===== src/rtl/int_ctrl_if.sv =====
// ============================================================================
// int_ctrl_if : CPU / config / interrupt-line bundle for int_ctrl
// Rev 1.0
// ============================================================================
`default_nettype none

interface int_ctrl_if #(
  parameter int NSRC = 8
);
  logic [NSRC-1:0] irq;
  logic            cfg_we;
  logic [1:0]      cfg_addr;
  logic [7:0]      cfg_wdata;
  logic [7:0]      cfg_rdata;
  logic            int_ack;
  logic            int_done;
  logic            INTin;
  logic [31:0]     INTnum;

  modport master (
    output irq, cfg_we, cfg_addr, cfg_wdata, int_ack, int_done,
    input  cfg_rdata, INTin, INTnum
  );

  modport slave (
    input  irq, cfg_we, cfg_addr, cfg_wdata, int_ack, int_done,
    output cfg_rdata, INTin, INTnum
  );
endinterface

`default_nettype wire


===== src/rtl/int_ctrl.sv =====
// ============================================================================
// int_ctrl : edge-detecting, maskable, fixed-priority interrupt controller
// Rev 1.0
// ============================================================================
`default_nettype none

module int_ctrl #(
  parameter int NSRC = 8
) (
  input  logic        clk,
  input  logic        rst,
  int_ctrl_if.slave   bus
);

  typedef enum logic [1:0] {
    IDLE    = 2'd0,
    REQ     = 2'd1,
    SERVICE = 2'd2
  } state_t;

  localparam logic [1:0] c_ADDR_MASK   = 2'd0;
  localparam logic [1:0] c_ADDR_PEND   = 2'd1;
  localparam logic [1:0] c_ADDR_STATUS = 2'd2;

  state_t          state_q, state_d;
  logic [NSRC-1:0] irq_d_q;
  logic [NSRC-1:0] mask_q, mask_d;
  logic [NSRC-1:0] pend_q, pend_d;
  logic [2:0]      cur_id_q, cur_id_d;

  logic [NSRC-1:0] w_edge;
  logic [NSRC-1:0] w_w1c;
  logic [NSRC-1:0] w_ack_clr;
  logic [NSRC-1:0] w_req_vec;
  logic [2:0]      w_winner;
  logic            w_take_ack;
  logic            w_intin;
  logic            w_service;

  assign w_edge     = bus.irq & ~irq_d_q;
  assign w_req_vec  = pend_q & mask_q;
  assign w_take_ack = (state_q == REQ) && bus.int_ack;
  assign w_w1c      = (bus.cfg_we && bus.cfg_addr == c_ADDR_PEND) ? bus.cfg_wdata : '0;
  assign w_ack_clr  = w_take_ack ? (NSRC'(1) << cur_id_q) : '0;

  // Lowest index wins: scan downward so the last hit is the smallest.
  always_comb begin
    w_winner = 3'd0;
    for (int i = NSRC - 1; i >= 0; i--) begin
      if (w_req_vec[i]) begin
        w_winner = 3'(i);
      end
    end
  end

  // A new edge beats any same-cycle clear so no event is lost.
  always_comb begin
    mask_d = mask_q;
    if (bus.cfg_we && bus.cfg_addr == c_ADDR_MASK) begin
      mask_d = bus.cfg_wdata;
    end
    pend_d = (pend_q & ~(w_w1c | w_ack_clr)) | w_edge;
  end

  always_comb begin
    state_d  = state_q;
    cur_id_d = cur_id_q;
    unique case (state_q)
      IDLE: begin
        if (|w_req_vec) begin
          cur_id_d = w_winner;
          state_d  = REQ;
        end
      end
      REQ: begin
        if (bus.int_ack) begin
          state_d = SERVICE;
        end
      end
      SERVICE: begin
        if (bus.int_done) begin
          state_d = IDLE;
        end
      end
      default: state_d = IDLE;
    endcase
  end

  always_ff @(posedge clk) begin
    if (rst) begin
      state_q  <= IDLE;
      mask_q   <= '0;
      pend_q   <= '0;
      cur_id_q <= 3'd0;
      irq_d_q  <= bus.irq;
    end else begin
      state_q  <= state_d;
      mask_q   <= mask_d;
      pend_q   <= pend_d;
      cur_id_q <= cur_id_d;
      irq_d_q  <= bus.irq;
    end
  end

  assign w_intin   = (state_q == REQ);
  assign w_service = (state_q == SERVICE);

  assign bus.INTin  = w_intin;
  assign bus.INTnum = w_intin ? {28'd0, {1'b0, cur_id_q} + 4'd1} : 32'd0;

  always_comb begin
    bus.cfg_rdata = 8'h00;
    unique case (bus.cfg_addr)
      c_ADDR_MASK:   bus.cfg_rdata = mask_q;
      c_ADDR_PEND:   bus.cfg_rdata = pend_q;
      c_ADDR_STATUS: bus.cfg_rdata = {w_intin, w_service, 3'b000, cur_id_q};
      default:       bus.cfg_rdata = 8'h00;
    endcase
  end

endmodule

`default_nettype wire


===== src/flat_wrapper.sv =====
// flat-port wrapper written by rule: the top's interface ports become plain ports
module int_ctrl_flat 
#(
  parameter int NSRC = 8
)
  (clk, rst, bus_irq, bus_cfg_we, bus_cfg_addr, bus_cfg_wdata, bus_int_ack, bus_int_done, bus_cfg_rdata, bus_INTin, bus_INTnum);
  int_ctrl_if #(.NSRC(NSRC)) bus_i ();
  input  logic clk;
  input  logic rst;
  input wire logic [$bits(bus_i.irq)-1:0] bus_irq;
  input wire logic [$bits(bus_i.cfg_we)-1:0] bus_cfg_we;
  input wire logic [$bits(bus_i.cfg_addr)-1:0] bus_cfg_addr;
  input wire logic [$bits(bus_i.cfg_wdata)-1:0] bus_cfg_wdata;
  input wire logic [$bits(bus_i.int_ack)-1:0] bus_int_ack;
  input wire logic [$bits(bus_i.int_done)-1:0] bus_int_done;
  output wire logic [$bits(bus_i.cfg_rdata)-1:0] bus_cfg_rdata;
  output wire logic [$bits(bus_i.INTin)-1:0] bus_INTin;
  output wire logic [$bits(bus_i.INTnum)-1:0] bus_INTnum;
  assign bus_i.irq = bus_irq;
  assign bus_i.cfg_we = bus_cfg_we;
  assign bus_i.cfg_addr = bus_cfg_addr;
  assign bus_i.cfg_wdata = bus_cfg_wdata;
  assign bus_i.int_ack = bus_int_ack;
  assign bus_i.int_done = bus_int_done;
  assign bus_cfg_rdata = bus_i.cfg_rdata;
  assign bus_INTin = bus_i.INTin;
  assign bus_INTnum = bus_i.INTnum;
  int_ctrl #(.NSRC(NSRC)) u_core (.clk(clk), .rst(rst), .bus(bus_i));
endmodule

===== config.mk =====
export PLATFORM = asap7
export DESIGN_NAME = int_ctrl_flat
export DESIGN_NICKNAME = d
export VERILOG_FILES = /design/src/rtl/int_ctrl_if.sv /design/src/rtl/int_ctrl.sv /design/src/flat_wrapper.sv
export SDC_FILE = /design/constraint.sdc
export NUM_CORES = 1
export LEC_CHECK = 0
export BUFFER_PORTS_ARGS = -buffer_cell BUFx4_ASAP7_75t_R
export CORE_ASPECT_RATIO = 0.75
export CORE_MARGIN = 1
export CORE_UTILIZATION = 45
export CORNER = BC
export CTS_CLUSTER_DIAMETER = 20
export DETAILED_ROUTE_END_ITERATION = 12
export PLACE_DENSITY_LB_ADDON = 0.05
export SYNTH_ARGS = -nofsm -noshare
export SYNTH_HDL_FRONTEND = slang
export SYNTH_SLANG_ARGS = --single-unit

===== constraint.sdc =====
# times in ps, capacitances in fF
create_clock -name clk -period 140 [get_ports clk]
set_input_delay 28 -clock clk [delete_from_list [all_inputs] [get_ports clk]]
set_output_delay 28 -clock clk [all_outputs]
set_load 1 [all_outputs]

Yosys cells after proc, flatten, opt, wreduce, memory -nomap -nowiden
Index checks and enable logic that the tools add are counted.
{"block": "op_classes", "n_lt_le_gt_ge": 0, "bitwise": 7, "muxes": 16, "add_sub_neg": 1, "eq_ne": 7, "reduce_logical": 8, "shifts": 1, "multipliers": 0, "n_div": 0}
{"cell": "$and A8 B8 Y8", "n": 3}
{"cell": "$mux W3", "n": 8}
{"cell": "$pmux W8 S3", "n": 1}
{"cell": "$mux W8", "n": 2}
{"cell": "$not A8 Y8", "n": 2}
{"cell": "$or A8 B8 Y8", "n": 2}
{"cell": "$reduce_or A8 Y1", "n": 1}
{"cell": "$shl A1 B3 Y8 const A", "n": 1}
{"cell": "$mux W2", "n": 3}
{"cell": "$pmux W2 S3", "n": 1}
{"cell": "$add A3 B1 Y4 const B", "n": 1}
{"cell": "$eq A2 B1 Y1 const B", "n": 2}
{"cell": "$eq A2 B2 Y1 const B", "n": 2}
{"cell": "$logic_not A2 Y1", "n": 2}
{"cell": "$mux W4", "n": 1}
{"cell": "$ne A2 B2 Y1 const B", "n": 2}
{"cell": "$logic_and A1 B1 Y1", "n": 3}
{"cell": "$reduce_and A3 Y1", "n": 1}
{"cell": "$ne A2 B1 Y1 const B", "n": 1}
{"cell": "$reduce_and A2 Y1", "n": 1}
{"block": "word_totals", "mem_count": 0, "romBits": 0, "latch_bits": 0, "reg_bits": 29, "elab_cells": 45, "out_inout_bits": 41, "ramBits": 0, "inputBits": 23}

Longest topological paths before layout
Gate-level depths: netlist (run 1).
{"block": "depth", "ltp_word": 9, "depth_mapped": 6, "mapped_depth_nobuf": 4}

Least setup slack after synthesis (run 1)
No wires, ideal clock.
{"block": "synth_path", "path_type": "reg-to-reg", "startpoint": "register u_core.pend_q[4]", "endpoint": "register u_core.cur_id_q[1]", "setup_ps": 15.2, "synth_period_minus_slack_ps": 151.1, "required_time_ps": 124.8, "path_buffers": 0, "slack_ps": -11.1, "arrival_ps": 135.9, "path_stages_with_launch": 5, "path_cell_list": "DFFHQNx1 OA22x2 AND4x2 OR2x2 OA211x2"}
{"block": "synth_via", "elab_chain_len": 6, "word_cells_on_any_way": 8, "cone_classes": "mux: 5; bitwise: 1; reduce/logical: 2"}
{"item": "from (decl)", "line_no": "int_ctrl.sv:28", "source": "logic [NSRC-1:0] pend_q, pend_d;"}
{"item": "from (signal assigned)", "line_no": "int_ctrl.sv:99", "source": "pend_q <= pend_d;"}
{"item": "$and A8 B8 Y8 *", "line_no": "int_ctrl.sv:41", "source": "assign w_req_vec = pend_q & mask_q;"}
{"item": "$mux W3 (5 in a row)", "line_no": "int_ctrl.sv:50", "source": "if (w_req_vec[i]) begin"}
{"item": "to (signal assigned)", "line_no": "int_ctrl.sv:100", "source": "cur_id_q <= cur_id_d;"}
{"item": "to (decl)", "line_no": "int_ctrl.sv:29", "source": "logic [2:0] cur_id_q, cur_id_d;"}
Mark *: on every way between the ends. The rest lies on a longest branch, timed or not.
A chain may end at the register's enable or synchronous reset.

Final worst setup path (run 1)
{"block": "layout_path", "startpoint": "register u_core.cur_id_q[1]", "endpoint": "output bus_INTnum[1]"}
{"block": "layout_via", "elab_chain_len": 2}
{"item": "$add A3 B1 Y4", "line_no": "int_ctrl.sv:109", "source": "assign bus.INTnum = w_intin ? {28'd0, {1'b0, cur_id_q} + 4'd1} : 32'd0;"}
{"item": "$mux W4", "line_no": "int_ctrl.sv:109"}
{"item": "to (decl)", "line_no": "flat_wrapper.sv:18", "source": "output wire logic [$bits(bus_i.INTnum)-1:0] bus_INTnum;"}
Every way passes these cells.

==> results of run 1 <==
-- worst max-delay path: cells and delay by family, from the launching register on --
family	cells	cell delay [ps]
buffers and inverters	2	38
DFF	1	46
AOI/OAI and AO/OA	1	16
and+or+nand+nor	1	15
-- routing by layer --
metal	GRT usage, %	wire length, um	up-vias
M2	18.25	222	1013
M4	4.497	86	35
M5	3.433	33	0
M3	14.95	241	155
M6	0	0	0
M1	-	-	791
M7	0	0	-
-- cells in the final DEF, fill, tap and decap left out, types with 2 or more instances in the layout --
cell and instances:
BUFx3 51, DFFHQNx1 29, TIELOx1 28, BUFx4 23
NAND2x1 21, BUFx2 14, OA211x2 13, AOI21x1 11
INVx1 10, BUFx6f 10, AO221x1 8, BUFx4f 8
NOR2x1 6, AND2x2 6, AO21x1 6, OAI21x1 5
OAI22x1 5, OA22x2 5, OR3x1 4, AND2x4 3
AND3x1 3, AND4x2 3, OR2x2 3, INVx2 2
OA21x2 2, OR4x1 2
-- report_power, final --
group / switching, mW / total [mW] / internal [mW]
clock network: 0.104 / 0.179 / 0.0742
logic: 0.0999 / 0.232 / 0.132
registers: 0.0118 / 0.342 / 0.330
-- cell type report --
| class | instances | area share, % |
|---|---|---|
| multi-input cells | 109 | 35.51 |
| flip-flops and latches | 29 | 25.09 |
| well taps | 44 | 3.806 |
| clock buffers | 7 | 1.644 |
| inverters | 12 | 1.644 |
| repair buffers | 99 | 28.68 |
| tie cells | 28 | 3.633 |
-- cell usage after synthesis, types with 2 or more instances --
master and number:
OA21x2 2, DFFHQNx1 29, OAI22x1 5, OR2x2 3
AND4x1 2, INVx1 11, OA22x2 5, OR4x1 2
AO21x1 6, OAI21x1 5, AND2x2 9, NOR2x1 6
OR3x1 4, OA211x2 13, BUFx6f 2, AND3x1 3
AO221x1 8, BUFx2 32, AOI21x1 11, NAND2x1 21
-- logic make-up (layout without fill, tap and decap cells) --
kind of cell           count (synthesis)  count (layout)  share of synthesized area (%)
other                                  1              28                         0.1846
AND/OR/NAND/NOR                       52              52                          19.82
buffers and inverters                 47             118                          14.46
AO/OA/AOI/OAI                         56              56                          29.17
XOR/XNOR                               1               1                         0.6769
flip-flops                            29              29                          35.69
-- flip-flops by register name, summed over array words and instances, names as in the netlist --
signal / flops
u_core.mask_q: 8
u_core.irq_d_q: 8
u_core.cur_id_q: 3
u_core.pend_q: 8
u_core.state_q: 2
-- stage by stage --
stage / hold slack, ps / cells / total power, mW / instance area (um^2)
floorplan: 18.80 / 213 / 0.4829 / 24.87
global placement: 35.56 / 295 / 0.5519 / 30.40
detailed placement: 35.67 / 295 / 0.5537 / 30.40
CTS: 4.105 / 325 / 0.7499 / 33.36
global route: 3.607 / 328 / 0.7714 / 33.71
finish: 5.313 / 328 / 0.7524 / 33.71
-- worst min path at each step --
stage / to / slack (ps) / cells after the start / from
floorplan: u_core.irq_d_q[0] / 19 / 0 / bus_irq[0]
global placement: u_core.irq_d_q[7] / 36 / 1 / bus_irq[7]
detailed placement: u_core.irq_d_q[7] / 36 / 1 / bus_irq[7]
CTS: u_core.pend_q[1] / 4 / 2 / rst
global route: u_core.pend_q[1] / 4 / 2 / rst
finish: u_core.pend_q[1] / 5 / 2 / rst
-- timing repair --
| item | 4_1_cts | 5_1_grt |
|---|---|---|
| endpoints found under the setup margin | 14 | 24 |
| setup buffers | 15 | 3 |
| gates resized for setup | 22 | 3 |
| hold endpoints to repair | 8 | 0 |
| hold buffers | 8 | 0 |
| pin swaps | 14 | 10 |
==> results.toml, run 1 <==
[cells_and_area]
fillers = 265
num_antenna_cells = 0
multi_input_area_um2 = 11.97
final_nets = 307
regArea_um2 = 8.456
drive_above_1_share_pct = 51.41
finalCoreUtilization_pct = 68.24
area_growth_syn_to_layout_pct = 42.28

[cts]
path_clk_slew_ps = 20
cts_root_buf = "BUFx2"
htree_levels = 2
clk_latency_ps = 36
cts_buffers = 5
cts_buffer_depth = 2
clock_sinks = 29
cts_tree = "built"

[critical_path]
slowest_stage = "DFFHQNx1"
cp_max_fo = 3
cp-end-kind = "output port"
crit_start = "u_core.cur_id_q[1]"
crit_chain = "BUFx3 -> AND2x4 -> OA21x2 -> BUFx4"
arrival_ps = 152
endpoint = "bus_INTnum[1]"
startpoint_type = "register"
worst_r2r_path_depth = 5
timing.rr.start = "u_core.pend_q[6]"
rrSetupSlack_ps = -7
slowest_delay_ps = 46
path_class = "register to output port"
critPathRequiredTime_ps = 112
r2r-end = "u_core.cur_id_q[1]"

[synthesis]
netlist_area_um2 = 23.69
yosysSeqAreaShare_pct = 35.69
yosysWarnings = 1
ys.flop_type = "DFFHQNx1"
async_reset_ff_share_pct = 0
syn_inst = 186
synth_top_area_share_pct = 35.69
yosysTopAreaCell = "DFFHQNx1"
avgSynthCellArea_um2 = 0.1274
synth_cell_types = 27
ys_ff_latch = 29
ys_top_cells_by_area = "DFFHQNx1, BUFx2, NAND2x1"

[sta]
min_period_ps = 179.6
slew_headroom_pct = 84.40
setup_tns_ps = -415.1
finalSetupViolCount = 16
setup_slack_ps = -39.59
max_freq_mhz = 5568
min_period_over_period_pct = 128.3
rsz0062_at_grt = "yes"
slew_viol_final = 0
worst_pin_slew_ps = 49.91
fin_skew_ps = 2.636
hold_violations = 0

[die]
ios = 64
core_area_um2 = 49.40
die_area_um2 = 85.97
rows = 22
die_x_um = 10.38
dieHeight_um = 8.284
initial_core_util_pct = 47.96

[global_routing]
grt_max_degree = 17
grt_pass1_vias = 1998
grt_usage_pct = 8.365
grt_first_pass_wirelength_um = 891
grt_overflow = 0

[drt]
dr.pass1.iters = 4
vias = 1994
wl_per_cell_um = 1.780
drcViolationCount = 0
drt_first_iter_violations = 44
ant_nets = 0
vias_per_cell = 6.079
wl_um = 584

[placement]
hpwl_um = 461
pre_cts_slack_ps = -10.33
place.gp.congestion = 0.5731
io_buffers = 35

[min_path]
hp-class = "primary input to register"

[status]
status = "complete, but fails checks"
violations = "negative setup slack"

[pwr]
p_leak_nw = 23.50
ir_worst_vdd_uv = 7922
power_density_nw_per_um2 = 22320

[job]
max-cap-violations = 0
Power figures use the tool's default switching activity.
==> run 2, diff against run 1 <==
--- a/config.mk
+++ b/config.mk
@@ -7,7 +7,7 @@
 export LEC_CHECK = 0
 export BUFFER_PORTS_ARGS = -buffer_cell BUFx4_ASAP7_75t_R
 export CORE_ASPECT_RATIO = 0.75
-export CORE_MARGIN = 1
+export CORE_MARGIN = 3
 export CORE_UTILIZATION = 45
 export CORNER = BC
 export CTS_CLUSTER_DIAMETER = 20
==> run 2 against run 1 <==
Compared with the run above:
- the flow still finishes with violations (negative setup slack)
- combinational power about the same
- die area up 110%
- sequential cell count unchanged
- wire length up 22%
- register-to-register slack worse by 4 ps
- critical path depth unchanged
- worst hold slack worse by 0.50 ps
- sequential share of layout area about the same
- fmax down 1.3%
- non-clock buffer count down 5
- clock skew up 0.76 ps
- highest routed layer unchanged
==> results.toml, run 2 (same netlist as run 1, synthesis figures left out) <==
[status]
status = "complete, but fails checks"
violations = "negative setup slack"

[placement]
hpwl_um = 578
io_buffers = 35
place_area_um2 = 30.28
dp_cells = 295
pre_cts_slack_ps = -11.60
place.gp.congestion = 0.5384

[cells_and_area]
multi_input_area_um2 = 11.97
postLayoutCellArea_um2 = 33.74
stdcell_count = 324
biggestRegsByFlops = "u_core.irq_d_q (8), u_core.mask_q (8), u_core.pend_q (8)"
final_common_cell = "BUFx3"
num_antenna_cells = 0
regArea_um2 = 8.456
final_nets = 302
final_cell_mix = "BUFx3, DFFHQNx1, TIELOx1"
finalCoreUtilization_pct = 68.30
fillers = 269
area_growth_syn_to_layout_pct = 42.40
drive_above_1_share_pct = 50.71

[job]
max-cap-violations = 0

[pwr]
power_switching_mw = 0.2356
clkPwrFrac_pct = 33.2
power_density_nw_per_um2 = 25450
cellInternalPower_mw = 0.6230
p_total_mw = 0.8586
p_leak_nw = 23.51
p_seq_share_pct = 39.8
ir_worst_vdd_uv = 8986
power_frac_comb_pct = 27.0
switching_share_pct = 27.44

[die]
initial_core_util_pct = 47.96
dieHeight_um = 12.28
die_area_um2 = 176.6
core_area_um2 = 49.40
die_x_um = 14.38
rows = 22
ios = 64

[cts]
cts_root_buf = "BUFx2"
cts_buffers = 5
cts_tree = "built"
htree_levels = 2
cts_buffer_depth = 2
clock_sinks = 29
clk_latency_ps = 37
path_clk_slew_ps = 23

[sta]
min_period_over_period_pct = 129.9
slew_headroom_pct = 85.29
setup_slack_ps = -41.91
slew_viol_final = 0
finalSetupViolCount = 18
rsz0062_at_grt = "yes"
min_period_ps = 181.9
hold_violations = 0
fin_skew_ps = 3.394
max_freq_mhz = 5497
worst_pin_slew_ps = 47.08

[min_path]
hold_depth = 2
hp-class = "primary input to register"

[drt]
highest_layer = "M5"
ant_nets = 0
drcViolationCount = 0
drt_first_iter_violations = 64
m3RoutedLength_um = 285
wl_um = 712
vias_per_cell = 6.336
wl_per_cell_um = 2.198
wl_m2_um = 263
dr.pass1.iters = 4
vias = 2053
wl_m4_um = 131

[global_routing]
grt_overflow = 0
grt_pass1_vias = 1933
grt_max_degree = 17
grt_first_pass_wirelength_um = 1061
grt_usage_pct = 4.852

[critical_path]
cp-end-kind = "output port"
startpoint_type = "register"
worst_r2r_path_depth = 5
critPathRequiredTime_ps = 112
path_class = "register to output port"
arrival_ps = 154
cp_max_fo = 4
run 2: changes by cell type in the layout (fill, tap and decap cells not counted):
cell,change
BUFx24,+1
BUFx3,-6
BUFx4,-1
BUFx6f,+1
INVx3,+1
run 2: cell type report:
type / instances / area share (%)
multi-input cells: 109 / 35.48
repair buffers: 94 / 27.44
flip-flops and latches: 29 / 25.06
well taps: 44 / 3.803
tie cells: 28 / 3.630
clock buffers: 7 / 2.723
inverters: 12 / 1.642
clock inverters: 1 / 0.2161
run 2: path summary, 6_finish.rpt:
check        slack [ps]            endpoint                from
max                 -42       bus_INTnum[2]  u_core.cur_id_q[1]
min                   5   u_core.irq_d_q[6]          bus_irq[6]
max reg2reg         -11  u_core.cur_id_q[1]    u_core.pend_q[6]
min reg2reg          37    u_core.pend_q[6]   u_core.irq_d_q[6]
run 2: power groups by stage:
stage,logic [mW],registers (mW),clock network (mW)
2_1_floorplan,0.124,0.359,0
3_3_place_gp,0.199,0.354,0
3_5_place_dp,0.201,0.354,0
4_1_cts,0.223,0.341,0.288
5_1_grt,0.242,0.343,0.301
6_report,0.232,0.341,0.285
run 2: layer usage:
metal	vias to the layer above	track usage, %
M1	782	-
M2	1082	10.06
M3	162	8.208
M4	27	4.112
M5	0	1.553
M6	0	0
M7	-	0
run 2: per-stage QoR:
step	hold WS, ps	setup TNS (ps)
2_1_floorplan	18.80	-10.42
3_3_place_gp	35.70	-115.2
3_5_place_dp	35.77	-148.5
4_1_cts	0.3475	-488.1
5_1_grt	2.010	-575.4
6_report	4.808	-467.0
run 2: worst max-delay path, stage by stage (launching register included):
cell,delay (ps)
DFFHQNx1,49
NOR2x1,15
XNOR2x2,28
AND2x4,14
BUFx6f,11
run 2: repair_timing:
action                                  CTS  global route
hold buffers                              8             1
pin swaps                                16            16
setup buffers                            11             5
endpoints found under the setup margin   14            25
hold endpoints to repair                  8             1
resized for setup                        26             4
==> run 3, diff against run 2 <==
--- a/config.mk
+++ b/config.mk
@@ -6,9 +6,10 @@
 export NUM_CORES = 1
 export LEC_CHECK = 0
 export BUFFER_PORTS_ARGS = -buffer_cell BUFx4_ASAP7_75t_R
+export CAP_MARGIN = 5
 export CORE_ASPECT_RATIO = 0.75
 export CORE_MARGIN = 3
-export CORE_UTILIZATION = 45
+export CORE_UTILIZATION = 25
 export CORNER = BC
 export CTS_CLUSTER_DIAMETER = 20
 export DETAILED_ROUTE_END_ITERATION = 12
==> constraint.sdc (replaced) <==
# times in ps, capacitances in fF
create_clock -name clk -period 220 [get_ports clk]
set_input_delay 44 -clock clk [delete_from_list [all_inputs] [get_ports clk]]
set_output_delay 44 -clock clk [all_outputs]
set_load 1 [all_outputs]
==> run 3 against run 2 <==
Compared with the run above:
- the flow now finishes without violations
- worst hold slack gained 2.2 ps
- via count down 13%
- non-clock buffer count decreased by 53
- sequential cell count unchanged
- total power shrank 44%
- wire length up 3.8%
- critical path type unchanged
- critical endpoint unchanged
- highest routed layer unchanged
==> results.toml, run 3 (same netlist as run 1, synthesis figures left out) <==
[pwr]
power_density_nw_per_um2 = 16630
p_leak_nw = 16.75
ir_worst_vdd_uv = 3419

[cts]
clk_latency_ps = 41
clock_sinks = 29
cts_tree = "built"
cts_buffer_depth = 2
cts_buffers = 5
htree_levels = 2
cts_root_buf = "BUFx4"
path_clk_slew_ps = 16

[die]
die_x_um = 17.24
initial_core_util_pct = 26.17
core_area_um2 = 90.54
dieHeight_um = 14.43
rows = 30
ios = 64
die_area_um2 = 248.8

[sta]
finalSetupViolCount = 0
rsz0062_at_grt = "no"
setup_slack_ps = 6.537
max_freq_mhz = 4685
slew_viol_final = 0
worst_pin_slew_ps = 49.42
hold_violations = 0
min_period_ps = 213.5
min_period_over_period_pct = 97.03
slew_headroom_pct = 84.56
setup_tns_ps = 0
fin_skew_ps = 2.164

[critical_path]
cp_max_fo = 6
path_class = "register to output port"
slowest_delay_ps = 54
startpoint_type = "register"
crit_chain = "NOR2x2 -> XNOR2x2 -> AND2x2 -> BUFx4"
path_depth = 4
critical_path.top_delay_family = "flip-flops"
cp-end-kind = "output port"
worst_r2r_path_depth = 4
critPathRequiredTime_ps = 176
arrival_ps = 169
slowest_stage = "DFFHQNx2"
path_buf_inv = 1

[status]
status = "completed"

[drt]
ant_nets = 0
wl_per_cell_um = 2.575
drt_first_iter_violations = 67
vias_per_cell = 6.244
vias = 1792
dr.pass1.iters = 3
drcViolationCount = 0
wl_um = 739

[cells_and_area]
finalCoreUtilization_pct = 31.72
biggestRegsByFlops = "u_core.irq_d_q (8), u_core.mask_q (8), u_core.pend_q (8)"
fillers = 436
final_cell_mix = "BUFx4, TIELOx1, DFFHQNx1"
multi_input_area_um2 = 11.82
drive_above_1_share_pct = 40.09
regArea_um2 = 8.500
area_growth_syn_to_layout_pct = 21.23
num_antenna_cells = 0
final_common_cell = "BUFx4"
final_nets = 249

[placement]
pre_cts_slack_ps = 30.13
hpwl_um = 605.9
place.gp.congestion = 0.5508
io_buffers = 35

[global_routing]
grtUsagem4_pct = 2.631
grt_first_pass_wirelength_um = 1064
grt_max_degree = 17
gr-usage-m2_pct = 7.746
grt_usage_pct = 3.539
grt-busiest-layer = "M2"
grt_use_m3_pct = 5.535
grt_overflow = 0
grt_pass1_vias = 1688

[min_path]
hp-class = "primary input to register"
hold_depth = 1

[job]
max-cap-violations = 0
[run 3: changes by cell type in the layout (fill, tap and decap cells not counted), sizes merged]
cell	delta
BUF	-53
[run 3: report_power, final]
part           switching (mW)  total, mW  internal (mW)
registers              0.0158      0.227          0.211
clock network          0.0763      0.150         0.0734
logic                  0.0478      0.101         0.0529
total                   0.140      0.478          0.338
[run 3: path summary, 6_finish.rpt]
| check | slack [ps] | to | startpoint |
|---|---|---|---|
| max | 7 | bus_INTnum[2] | u_core.cur_id_q[0] |
| min | 7 | u_core.irq_d_q[5] | bus_irq[5] |
| max reg2reg | 65 | u_core.cur_id_q[1] | u_core.pend_q[4] |
| min reg2reg | 38 | u_core.pend_q[4] | u_core.irq_d_q[4] |
[run 3: worst register-to-register path, delay by kind of cell, from the launching register on]
kind / cells / stage delay (ps)
compound gates: 2 / 46
flops: 1 / 51
simple gates: 2 / 51
[run 3: through the flow]
stage | area [um^2] | hold WS, ps | std cells | power [mW]
2_1_floorplan | 24.87 | 34.80 | 213 | 0.3073
3_3_place_gp | 27.40 | 37.66 | 274 | 0.3295
3_5_place_dp | 27.40 | 37.76 | 274 | 0.3298
4_1_cts | 28.29 | 6.535 | 282 | 0.4767
5_1_grt | 28.72 | 5.110 | 287 | 0.4949
6_report | 28.72 | 6.971 | 287 | 0.4777
[run 3: routing by layer]
metal	routed length [um]	share of wire (%)
M4	102	14
M3	277	37
M7	0	0
M5	50	6.8
M2	309	42
M6	0	0
[run 3: what timing repair did]
item,in CTS,in global routing
resized for setup,5,0
setup endpoints to repair,4,3
cloned,0,0
hold endpoints to repair,0,0
setup buffers,0,5
hold buffers,0,0
[run 3: cell type report]
type / instances / area share, %
clock inverters: 1 / 0.2538
repair buffers: 41 / 14.26
tie cells: 28 / 4.264
well taps: 60 / 6.091
multi-input cells: 109 / 41.17
inverters: 12 / 1.929
flip-flops and latches: 29 / 29.59
clock buffers: 7 / 2.437
